`config.mk`:
```
export PLATFORM = ihp-sg13g2
export DESIGN_NAME = adventure_game_fsm
export DESIGN_NICKNAME = d
export VERILOG_FILES = /design/src/rtl/adventure_pkg.sv /design/src/rtl/button_edge.sv /design/src/rtl/adventure_game_fsm.sv
export SDC_FILE = /design/constraint.sdc
export NUM_CORES = 1
export LEC_CHECK = 0
export BUFFER_PORTS_ARGS = -buffer_cell sg13g2_buf_4
export CORE_AREA = 20 20 83 86
export DETAILED_ROUTE_END_ITERATION = 8
export DIE_AREA = 0 0 103 106
export HOLD_SLACK_MARGIN = 0.15
export PLACE_DENSITY = 0.74
export SYNTH_ARGS = -nofsm -noshare
export SYNTH_HDL_FRONTEND = slang
export SYNTH_SLANG_ARGS = --single-unit
export TNS_END_PERCENT = 20
```
`constraint.sdc`:
```
create_clock -name clk -period 1.6 [get_ports clk]
set_input_delay 0.16 -clock clk [delete_from_list [all_inputs] [get_ports clk]]
set_output_delay 0.16 -clock clk [all_outputs]
set_load 0.1 [all_outputs]
```
`src/rtl/adventure_pkg.sv`:
```
`default_nettype none
// ============================================================================
// Module      : adventure_pkg
// Description : Shared types for the adventure-game controller: the room
//               encoding, direction bit indices into the {n,s,e,w} button
//               vector, and the room-map lookup.
// Revision    : 1.0 - initial release
// ============================================================================
package adventure_pkg;

  typedef enum logic [2:0] {
    CAVE      = 3'd0,
    TUNNEL    = 3'd1,
    RIVER     = 3'd2,
    STASH     = 3'd3,
    DEN       = 3'd4,
    VAULT     = 3'd5,
    GRAVEYARD = 3'd6
  } room_t;

  localparam int DIR_N = 3;
  localparam int DIR_S = 2;
  localparam int DIR_E = 1;
  localparam int DIR_W = 0;

  // Destination for a single-direction press. A direction with no exit
  // returns the current room, so "target != current" means a legal move.
  function automatic room_t map_move(room_t cur, logic [3:0] press);
    room_t nxt;
    nxt = cur;
    case (cur)
      CAVE:   if (press[DIR_E]) nxt = TUNNEL;
      TUNNEL: begin
        if (press[DIR_S]) nxt = RIVER;
        else if (press[DIR_W]) nxt = CAVE;
      end
      RIVER: begin
        if (press[DIR_N]) nxt = TUNNEL;
        else if (press[DIR_E]) nxt = DEN;
        else if (press[DIR_W]) nxt = STASH;
      end
      STASH:  if (press[DIR_E]) nxt = RIVER;
      default: nxt = cur;
    endcase
    return nxt;
  endfunction

endpackage
`default_nettype wire

```
`src/rtl/button_edge.sv`:
```
`default_nettype none
// ============================================================================
// Module      : button_edge
// Description : Rising-edge detector for a vector of level buttons.
//               prev holds last cycle's sample; rise = din & ~prev.
// Ports       : clk, reset (async, active-high), din[WIDTH] level inputs,
//               prev[WIDTH] registered previous sample, rise[WIDTH] pulses.
// Revision    : 1.0 - initial release
// ============================================================================
module button_edge #(
  parameter int WIDTH = 4
) (
  input  logic             clk,
  input  logic             reset,
  input  logic [WIDTH-1:0] din,
  output logic [WIDTH-1:0] prev,
  output logic [WIDTH-1:0] rise
);

  always_ff @(posedge clk or posedge reset) begin
    if (reset) prev <= '0;
    else       prev <= din;
  end

  // Cleared prev after reset means a button held through reset is a press.
  assign rise = din & ~prev;

endmodule
`default_nettype wire

```
`src/rtl/adventure_game_fsm.sv`:
```
`default_nettype none
// ============================================================================
// Module      : adventure_game_fsm
// Description : Adventure-game controller: room-map FSM, sword tracking,
//               lives with respawn and optional accepted-move limit.
// Ports       : clk, reset (async, active-high), n/s/e/w level buttons,
//               room (room_t), sw sword held, win (VAULT), d (GRAVEYARD),
//               lives remaining, moves accepted-move count (saturating).
// Revision    : 1.0 - initial release
// ============================================================================
module adventure_game_fsm
  import adventure_pkg::*;
#(
  parameter int NUM_LIVES = 3,
  parameter int MAX_MOVES = 0,
  parameter int MOVE_W    = 8
) (
  input  logic              clk,
  input  logic              reset,
  input  logic              n,
  input  logic              s,
  input  logic              e,
  input  logic              w,
  output room_t             room,
  output logic              sw,
  output logic              win,
  output logic              d,
  output logic [2:0]        lives,
  output logic [MOVE_W-1:0] moves
);

  localparam logic [2:0]        LIVES_INIT = 3'(NUM_LIVES);
  localparam logic [MOVE_W-1:0] MOVE_LIMIT = MOVE_W'(MAX_MOVES);
  localparam logic [MOVE_W-1:0] MOVE_SAT   = '1;

  logic [3:0] buttons;
  logic [3:0] prev;
  logic [3:0] press;
  logic       one_hot;
  logic       limit_hit;
  room_t      target;
  logic       unused_prev;

  assign buttons = {n, s, e, w};

  button_edge #(.WIDTH(4)) u_edge (
    .clk   (clk),
    .reset (reset),
    .din   (buttons),
    .prev  (prev),
    .rise  (press)
  );

  // prev is only needed inside the edge detector.
  assign unused_prev = ^prev;

  assign one_hot   = (press != 4'd0) && ((press & (press - 4'd1)) == 4'd0);
  assign limit_hit = (MAX_MOVES != 0) && (moves == MOVE_LIMIT);
  assign target    = map_move(room, press);

  assign win = (room == VAULT);
  assign d   = (room == GRAVEYARD);

  always_ff @(posedge clk or posedge reset) begin
    if (reset) begin
      room  <= CAVE;
      sw    <= 1'b0;
      lives <= LIVES_INIT;
      moves <= '0;
    end else begin
      case (room)
        CAVE, TUNNEL, RIVER, STASH: begin
          // Exhausted move budget wins over any press this cycle.
          if (limit_hit) begin
            room  <= GRAVEYARD;
            lives <= 3'd0;
          end else if (one_hot && (target != room)) begin
            room <= target;
            if (moves != MOVE_SAT) moves <= moves + MOVE_W'(1);
            if (target == STASH) sw <= 1'b1;
          end
        end
        DEN: begin
          if (sw) begin
            room <= VAULT;
          end else if (lives > 3'd1) begin
            room  <= CAVE;
            lives <= lives - 3'd1;
          end else begin
            room  <= GRAVEYARD;
            lives <= 3'd0;
          end
        end
        VAULT, GRAVEYARD: ;
        default: room <= CAVE;
      endcase
    end
  end

endmodule
`default_nettype wire

```
==> Yosys cells after proc, flatten, opt, wreduce, memory -nomap -nowiden <==
Index checks and enable logic that the tools add are counted.
{ "word_totals": {"reg_bits": 19, "in_bits": 6, "output_inout_bits": 17} }
{ "op_classes": {"muxes": 13, "n_reduce_logical": 11, "order_cmp": 1, "bitwise": 5, "n_eq_ne": 10, "n_addsub": 3} }
{ "op_table": {"columns": ["operator", "count"], "rows": [
  ["3-bit 2-to-1 mux", 11],
  ["3-bit one-hot mux with 4 select lines", 1],
  ["3-bit by 2-bit == test with 1-bit output (second input constant)", 3],
  ["3-bit == test (second input constant)", 3],
  ["3-bit one-hot mux with 3 select lines", 1],
  ["8-bit by 1-bit adder with 8-bit output (second input constant)", 1],
  ["4-bit AND", 2],
  ["8-bit != test (second input constant)", 1],
  ["3-bit AND reduction", 2],
  ["4-bit logical NOT", 1],
  ["4-bit NOT", 1],
  ["2-bit AND reduction", 2],
  ["4-bit nonzero test", 1],
  ["4-bit OR reduction", 1],
  ["4-bit by 1-bit subtractor with 4-bit output (second input constant)", 1],
  ["3-bit by 1-bit == test with 1-bit output (second input constant)", 1],
  ["3-bit by 1-bit > comparator with 1-bit output (second input constant)", 1],
  ["3-bit logical NOT", 1],
  ["3-bit != test", 1],
  ["3-bit by 1-bit subtractor with 3-bit output (second input constant)", 1],
  ["1-bit logical AND", 2],
  ["2-bit != test (second input constant)", 1],
  ["1-bit NOT", 2],
  ["2-bit OR reduction", 1]
]} }

==> Logic depth before layout (Yosys ltp) <==
Gate-level depths: netlist (run 1).
{ "logic_depth": {"depth_word": 10, "depth_mapped": 7, "mapped_depth_nobuf": 5} }

==> Hierarchy <==
A second synthesis (run 1) with hierarchy kept.
{ "unflattened": {"cells_unflattened": 111, "hier_area_um2": 1839.8} }
{ "modules_own_cells": {"columns": ["mod", "area_each_um2", "cells_each", "seq_area_each_um2", "instances"], "rows": [
  ["adventure_game_fsm", 1587.6, 102, 734.8, 1],
  ["button_edge", 252.2, 9, 196.0, 1]
]} }

==> Least setup slack after synthesis (run 1) <==
No wires, ideal clock.
{ "synth_path": {"path_kind": "register to output", "startpoint": "reg room[1]", "endpoint": "out d", "arrival_time_ns": 1.666, "t_required_ns": 1.440, "path_buffers": 1, "path_stages_with_launch": 4, "path_slack_ns": -0.226, "cell_sequence": "dfrbpq_1 > buf_2 > inv_1 > nor3_1"} }
{ "synth_via": {"elab_chain_len": 1} }
{ "synth_rtl": {"columns": ["item", "line_no", "text"], "rows": [
  ["from (decl)", "adventure_game_fsm.sv:24", "output room_t room,"],
  ["from (signal assigned)", "adventure_game_fsm.sv:78", "room <= target;"],
  ["3-bit == test", "adventure_game_fsm.sv:62", "assign d = (room == GRAVEYARD);"],
  ["to (decl)", "adventure_game_fsm.sv:27", "output logic d,"]
]} }
No other way between the ends.

==> Worst setup path in the final report (run 1) <==
{ "layout_path": {"startpoint": "in s", "endpoint": "reg moves[5]"} }
{ "layout_via": {"elab_chain_len": 7, "elab_cells_between_ends": 11, "cone_classes": "1 x add/sub; 1 x eq/ne; 2 x mux; 2 x bitwise; 5 x reduce/logical"} }
{ "layout_rtl": {"columns": ["item", "line_no", "text"], "rows": [
  ["from (decl)", "adventure_game_fsm.sv:21", "input logic s,"],
  ["4-bit AND *", "button_edge.sv:26", "assign rise = din & ~prev;"],
  ["4-bit by 1-bit subtractor with 4-bit output", "adventure_game_fsm.sv:57", "assign one_hot = (press != 4'd0) && ((press & (press - 4'd1)) == 4'd0);"],
  ["4-bit AND", "adventure_game_fsm.sv:57", null],
  ["4-bit logical NOT", "adventure_game_fsm.sv:57", null],
  ["1-bit logical AND", "adventure_game_fsm.sv:57", null],
  ["1-bit logical AND *", "adventure_game_fsm.sv:77", "end else if (one_hot && (target != room)) begin"],
  ["3-bit AND reduction (no source line) *", null, null],
  ["to (signal assigned)", "adventure_game_fsm.sv:79", "if (moves != MOVE_SAT) moves <= moves + MOVE_W'(1);"],
  ["to (decl)", "adventure_game_fsm.sv:29", "output logic [MOVE_W-1:0] moves"]
]} }
Mark *: on every way between the ends. The rest lies on a longest branch, timed or not.
A chain may end at the register's enable or synchronous reset.

==> results of run 1 <==
[power breakdown]
part	total (W)	internal, W	switching [W]
clock	0.000168	0.0000641	0.000104
combinational	0.000940	0.000280	0.000659
sequential	0.000905	0.000812	0.0000930
total	0.00201	0.00116	0.000856
[registers in the layout (all words and copies together), names as in the netlist]
register     count
moves            8
sw               1
u_edge.prev      4
lives            3
room             3
[metrics by stage]
stage,utilization (%),hold slack (ns),setup WS (ns),instances,area (um2)
floorplan,-,0.1922,0.1032,114,1952
global placement,59.66,0.2553,0.2515,138,2252
detailed placement,59.66,0.2565,0.1840,138,2252
CTS,62.74,0.2857,0.01359,148,2368
global route,63.37,0.2723,0.002305,151,2391
finish,63.37,0.2792,0.07418,151,2391
[layer usage]
metal | vias up | track usage (%) | share of wire, %
Metal2 | 402 | 12.74 | 53
Metal5 | - | 0 | 0
Metal1 | 487 | - | -
Metal4 | 0 | 0 | 1.8
Metal3 | 13 | 7.702 | 46
[final cells by class]
cell class / instances / area [um2]
Clock buffer: 5 / 45.36
Multi-Input combinational cell: 85 / 923.5
Timing Repair Buffer: 36 / 459.0
Inverter: 5 / 27.22
Clock inverter: 1 / 5.443
Fill cell: 199 / 1383
Sequential cell: 19 / 930.8
[path summary, 6_finish.rpt]
kind | from | to | slack [ns] | cells past startpoint
worst max-delay path | s | moves[5] | 0.07 | 9
worst min-delay path | reset | moves[7] | 0.28 | 2
worst max register to register | u_edge.prev[2] | moves[5] | 0.33 | 7
worst min register to register | lives[1] | lives[1] | 0.32 | 2
max in group asynchronous | reset | lives[2] | 1.02 | 3
min in group clk | lives[1] | lives[1] | 0.32 | 2
[Yosys cell counts]
library cell	count	area share (%)
dfrbpq_1	19	48
nand2_1	10	3.7
nor2b_1	7	3.3
o21ai_1	7	3.3
nor3_1	6	2.8
a21oi_1	5	2.3
inv_1	5	1.4
mux2_1	5	4.7
nand2b_1	5	2.3
and3_1	4	2.6
nand3_1	4	1.9
nor2_1	4	1.5
a21o_1	3	2.0
and2_1	3	1.4
nor3_2	3	2.5
nor4_1	3	1.7
xor2_1	3	2.2
a221oi_1	2	1.5
a22oi_1	2	1.1
buf_1	2	0.75
buf_8	2	2.4
and4_2	1	0.84
buf_2	1	0.47
nand2b_2	1	0.75
nand4_1	1	0.56
nor2_2	1	0.56
nor2b_2	1	0.65
or3_1	1	0.65
or4_1	1	0.75
or4_2	1	0.84
xnor2_1	1	0.75
[cell families (layout without fill, tap and decap cells)]
group,Yosys count,after routing,synth area share [%]
xor+xnor,4,4,2.985
buf+inv,10,47,5.038
mux,5,5,4.664
simple gates,57,57,29.29
compound gates,19,19,10.16
flops,19,19,47.86
[repair_timing]
item | in CTS | in global routing
setup buffers | 0 | 3
endpoints found under the hold margin | 4 | 0
gates resized for setup | 0 | 0
setup endpoints to repair | 0 | 6
hold buffers | 4 | 0
==> summary.md, run 1 <==
| Metric | Value |
|---|---|
| Total Wirelength | `3551 um` |
| Rows | `16` |
| Final Max Tran Viols | `0` |
| Max VDD drop | `0.004578 V` |
| Pins over their fanout limit | `0` |
| Synth-to-Final Area Change | `22.95%` |
| Clock-pin slew on the worst setup and hold paths | `0.06 ns` |
| Overall power | `0.002012 W` |
| Commonest non-fill, non-tap cell in the layout | `buf_4` |
| Unrepaired setup endpoints after global routing | `false` |
| Drt drc | `0` |
| Final hold violation count | `0` |
| Mean Syn Cell Area | `17.06 um2` |
| Synth unique cells | `31` |
| Antenna fix cells | `0` |
| Pre-antenna DRT Iters | `4` |
| Status | `completed` |
| Post-route antenna net violation count | `0` |
| Worst Path Required | `1.67 ns` |
| Global route total overflow | `0` |
| Syn_nets | `120` |
| Register area share after synthesis | `47.86%` |
| First-pass GRT wire length | `5810 um` |
| Clock Skew | `0.01428 ns` |
| Number of global-route vias before repair | `900` |
| CP bufs+invs | `4` |
| CP top delay family | `buffers and inverters` |
| Clock H-tree levels | `2` |
| Worst-path maximum fanout | `6` |
| IO Port Bufs | `22` |
| Nets | `158` |
| Latest clock arrival within the worst-skew pair | `0.19 ns` |
| Share of post-route cells with drive strength above 1 | `24.50%` |
| Initial Util | `51.54%` |
| CP max stage delay | `0.35 ns` |
| # IOs | `23` |
| Worst setup SP type | `input pin` |
| Metal4 routed WL | `64 um` |
| Detailed Place HPWL | `2674 um` |
| Largest net degree at the start of global routing | `9` |
| Die Span Y | `106 um` |
| Initial antenna violation count | `0` |
| Post-route clock period utilization | `95.36%` |
| Mapped Cells | `114` |
| Final setup violation count | `0` |
| Yosys warns | `1` |
| Critical path type | `in2reg` |
| Synth Cell Area | `1945 um2` |
| Wirelength per Cell | `23.52 um` |
| Die Area | `10920 um2` |
| Taps Inserted | `0` |
| WL Metal2 | `1868 um` |
| Least-Margin Pin Slew | `0.3295 ns` |
| Worst slew margin | `86.86%` |
| Max Cap Viol | `0` |
| Die span in x | `103 um` |
| CP Capture Type | `flop` |
| CTS sink count | `19` |
| Cell Chain, Critical Path | `dlygate4sd3_1 > buf_4 > nor2b_2 > and4_2 > a221oi_1 > buf_2 > buf_1 > nor4_1 > mux2_1` |
| Commonest non-fill, non-tap cells in the layout | `22 x buf_4, 19 x dfrbpq_1, 10 x nand2_1, 9 x buf_1` |
| Via Count | `902` |
| Hold Crit Class | `in2async` |
| Minimum clock period | `1.526 ns` |
| Final Wtd Congestion | `0.5087` |
| CTS tree | `done` |
| DRT iter0 DRCs | `70` |
| Clk root buf | `buf_2` |
| Setup tns final | `0 ns` |
| Total GRT Usage | `4.922%` |
| F_max | `655.4 MHz` |
| Slowest CP cell | `dlygate4sd3_1` |
| Core area | `3774 um2` |
| Metal3 wire len | `1618 um` |
| Vias per cell | `5.974` |
| Power Density | `841.5 nW/um2` |
| Max Root-Sink Buffers | `2` |
| TritonCTS Buffers | `5` |
| Crit path DAT | `1.59 ns` |
| Pleak | `99.82 nW` |
| FF+latch count, synth | `19` |
(Power assumes the default switching activity.)
==> inputs of run 2 (changes only) <==
- CORE_AREA: 20 20 83 86 -> not set
- CORE_MARGIN: not set -> 20
- CORE_UTILIZATION: not set -> 49
- DIE_AREA: 0 0 103 106 -> not set
- PLACE_DENSITY: 0.74 -> 0.76
- clock period: 1.6 -> 1.35 ns (I/O delays scaled with it)
==> run 2 against run 1 <==
Effect of this change:
- clock-buffer cell count increased by 2
- routed wire length decreased by 4.0%
- utilization increased by 4.9 points
- combinational power increased by 18%
- sequential power increased by 19%
- register-to-register slack got worse by 0.24 ns
- setup slack improved by 0.018 ns
- cell area increased by 0.99%
- worst hold slack got worse by 0.068 ns
- die area decreased by 2.8%
- critical path type is now reg2reg
- largest cell class unchanged
==> summary.md, run 2 (same netlist as run 1, synthesis figures left out) <==
| Metric | Value |
|---|---|
| Final hold violation count | `0 (unchanged)` |
| Wirelength per Cell | `22.14 um (-5.9%)` |
| GR peak layer | `Metal2` |
| Pins over their fanout limit | `0 (unchanged)` |
| Minimum clock period | `1.258 ns` |
| Most frequent CP cell | `buf_1` |
| Nets | `159 (+0.63%)` |
| Clock Skew | `0.009400 ns (-0.004877 ns)` |
| Die span in x | `103.0 um (about the same)` |
| Inst Count DP | `142 (+2.9%)` |
| Max Cap Viol | `0 (unchanged)` |
| Slowest CP cell | `buf_1` |
| Biggest regs | `moves x8, u_edge.prev x4` |
| Flop-to-flop setup slack | `0.09 ns (-0.24 ns)` |
| Commonest non-fill, non-tap cell in the layout | `buf_4` |
| Post-CTS sizing | `0 (unchanged)` |
| Clock H-tree levels | `2 (unchanged)` |
| Biggest register | `moves` |
| Total GRT Usage | `4.796% (-0.13 points)` |
| CTS tree | `done` |
| Max VDD drop | `0.008280 V (+81%)` |
| Worst slew margin | `88.97% (+2.1 points)` |
| Taps Inserted | `0 (unchanged)` |
| Die Area | `10610 um2 (-2.8%)` |
| Share of post-route cells with drive strength above 1 | `24.68% (+0.17 points)` |
| CP bufs+invs | `2 (-2)` |
| Latest clock arrival within the worst-skew pair | `0.20 ns (about the same)` |
| Setup tns final | `0 ns (unchanged)` |
| Rows | `15 (-1)` |
| Detailed Place HPWL | `2658 um (-0.60%)` |
| Initial antenna violation count | `0 (unchanged)` |
| Initial Util | `54.97% (+3.4 points)` |
| F_max | `795.1 MHz` |
| DRT iter0 DRCs | `53 (-24%)` |
| GR Util Metal3 | `8.000% (+0.30 points)` |
| Total Wirelength | `3409 um (-4.0%)` |
| Max Root-Sink Buffers | `2 (unchanged)` |
| Post-route clock period utilization | `93.17%` |
| Worst Path Required | `1.42 ns (-0.25 ns)` |
| Largest net degree at the start of global routing | `9 (unchanged)` |
| Clock-pin slew on the worst setup and hold paths | `0.06 ns (about the same)` |
| WL Metal2 | `1789 um (-4.2%)` |
| Overall power | `0.002412 W (+20%)` |
| Worst setup SP type | `flop` |
| Final Max Tran Viols | `0 (unchanged)` |
| # IOs | `23 (unchanged)` |
| Synth-to-Final Area Change | `24.16%` |
| Pre-antenna DRT Iters | `4 (unchanged)` |
| Max reg flops | `8 (unchanged)` |
| Post-route insts no fill | `154 (+2.0%)` |
| Metal4 routed WL | `23 um (-64%)` |
| Power Density | `998.9 nW/um2 (+19%)` |
| IO Port Bufs | `22 (unchanged)` |
| Core area | `3538 um2 (-6.2%)` |
| Vias per cell | `5.916 (-0.97%)` |
| GR Util Metal2 | `11.64% (-1.1 points)` |
| Commonest non-fill, non-tap cells in the layout | `22 x buf_4, 17 x dfrbpq_1, 13 x buf_1, 10 x nand2_1` |
| Via Count | `911 (+1.0%)` |
| Clk root buf | `buf_2` |
| Setup repair bufs after CTS | `0 (unchanged)` |
| CP max stage delay | `0.19 ns (-0.16 ns)` |
| Post-route antenna net violation count | `0 (unchanged)` |
| Global route total overflow | `0 (unchanged)` |
| TritonCTS Buffers | `5 (unchanged)` |
| Metal3 wire len | `1596 um (-1.4%)` |
| Drt drc | `0 (unchanged)` |
| Number of global-route vias before repair | `967 (+7.4%)` |
| Antenna fix cells | `0 (unchanged)` |
| Worst-path maximum fanout | `8 (+2)` |
| Die Span Y | `103.0 um (-2.8%)` |
| Final worst setup slack | `0.09223 ns (+0.01804 ns)` |
| Critical path type | `reg2reg` |
| CTS sink count | `19 (unchanged)` |
| Unrepaired setup endpoints after global routing | `false` |
| First-pass GRT wire length | `5587 um (-3.8%)` |
| Pleak | `85.99 nW (-14%)` |
| Hold Crit Class | `in2async` |
| Cell Chain, Critical Path | `nand2b_2 > xnor2_1 > a221oi_1 > buf_1 > buf_1 > nor3_2 > mux2_1` |
| Least-Margin Pin Slew | `0.2765 ns (-0.05295 ns)` |
| CP top delay family | `buffers and inverters` |
| Crit path DAT | `1.33 ns (-0.26 ns)` |
| Status | `completed` |
| CP Capture Type | `flop` |
| Final setup violation count | `0 (unchanged)` |
| Worst slack, placed | `0.09386 ns (-0.09011 ns)` |
| GRT Metal4 Usage | `0% (unchanged)` |
| Final Wtd Congestion | `0.5143 (+1.1%)` |
-- run 2: changes by cell type in the layout (fill, tap and decap cells not counted) --
cell      before  now
buf_1          9   13
dfrbpq_1      19   17
dfrbpq_2       0    2
buf_2          6    5
-- run 2: final cells by class --
| cell class | count | area (um2) |
|---|---|---|
| Timing Repair Buffer | 37 | 464.5 |
| Fill cell | 172 | 1123 |
| Multi-Input combinational cell | 85 | 923.5 |
| Clock buffer | 7 | 59.88 |
| Clock inverter | 1 | 5.443 |
| Sequential cell | 19 | 934.4 |
| Inverter | 5 | 27.22 |
-- run 2: path summary, 6_finish.rpt --
| kind | from | depth (start not counted) | to |
|---|---|---|---|
| setup / recovery | u_edge.prev[1] | 7 | moves[4] |
| hold / removal | reset | 2 | moves[2] |
| setup reg to reg | u_edge.prev[1] | 7 | moves[4] |
| hold reg to reg | lives[2] | 1 | lives[1] |
| max in group asynchronous | reset | 3 | moves[3] |
| min in group clk | e | 5 | room[2] |
-- run 2: through the flow --
stage / hold slack, ns / util, % / cell area [um2]
floorplan: 0.1672 / - / 1956
global placement: 0.2302 / 64.56 / 2284
detailed placement: 0.2309 / 64.56 / 2284
CTS: 0.2127 / 68.26 / 2415
global route: 0.2055 / 68.26 / 2415
finish: 0.2114 / 68.26 / 2415
-- run 2: metal layers --
layer / up-vias / share of wire, %
Metal1: 494 / -
Metal2: 409 / 52
Metal3: 8 / 47
Metal4: 0 / 0.67
Metal5: - / 0
-- run 2: where the power goes --
part           internal [W]  switching (W)
registers          0.000967       0.000116
clock network     0.0000923       0.000125
logic              0.000336       0.000776
-- run 2: what timing repair did --
item                                    4_1_cts  5_1_grt
hold buffers                                  4        0
hold endpoints to repair                      4        0
endpoints found under the setup margin        0        0
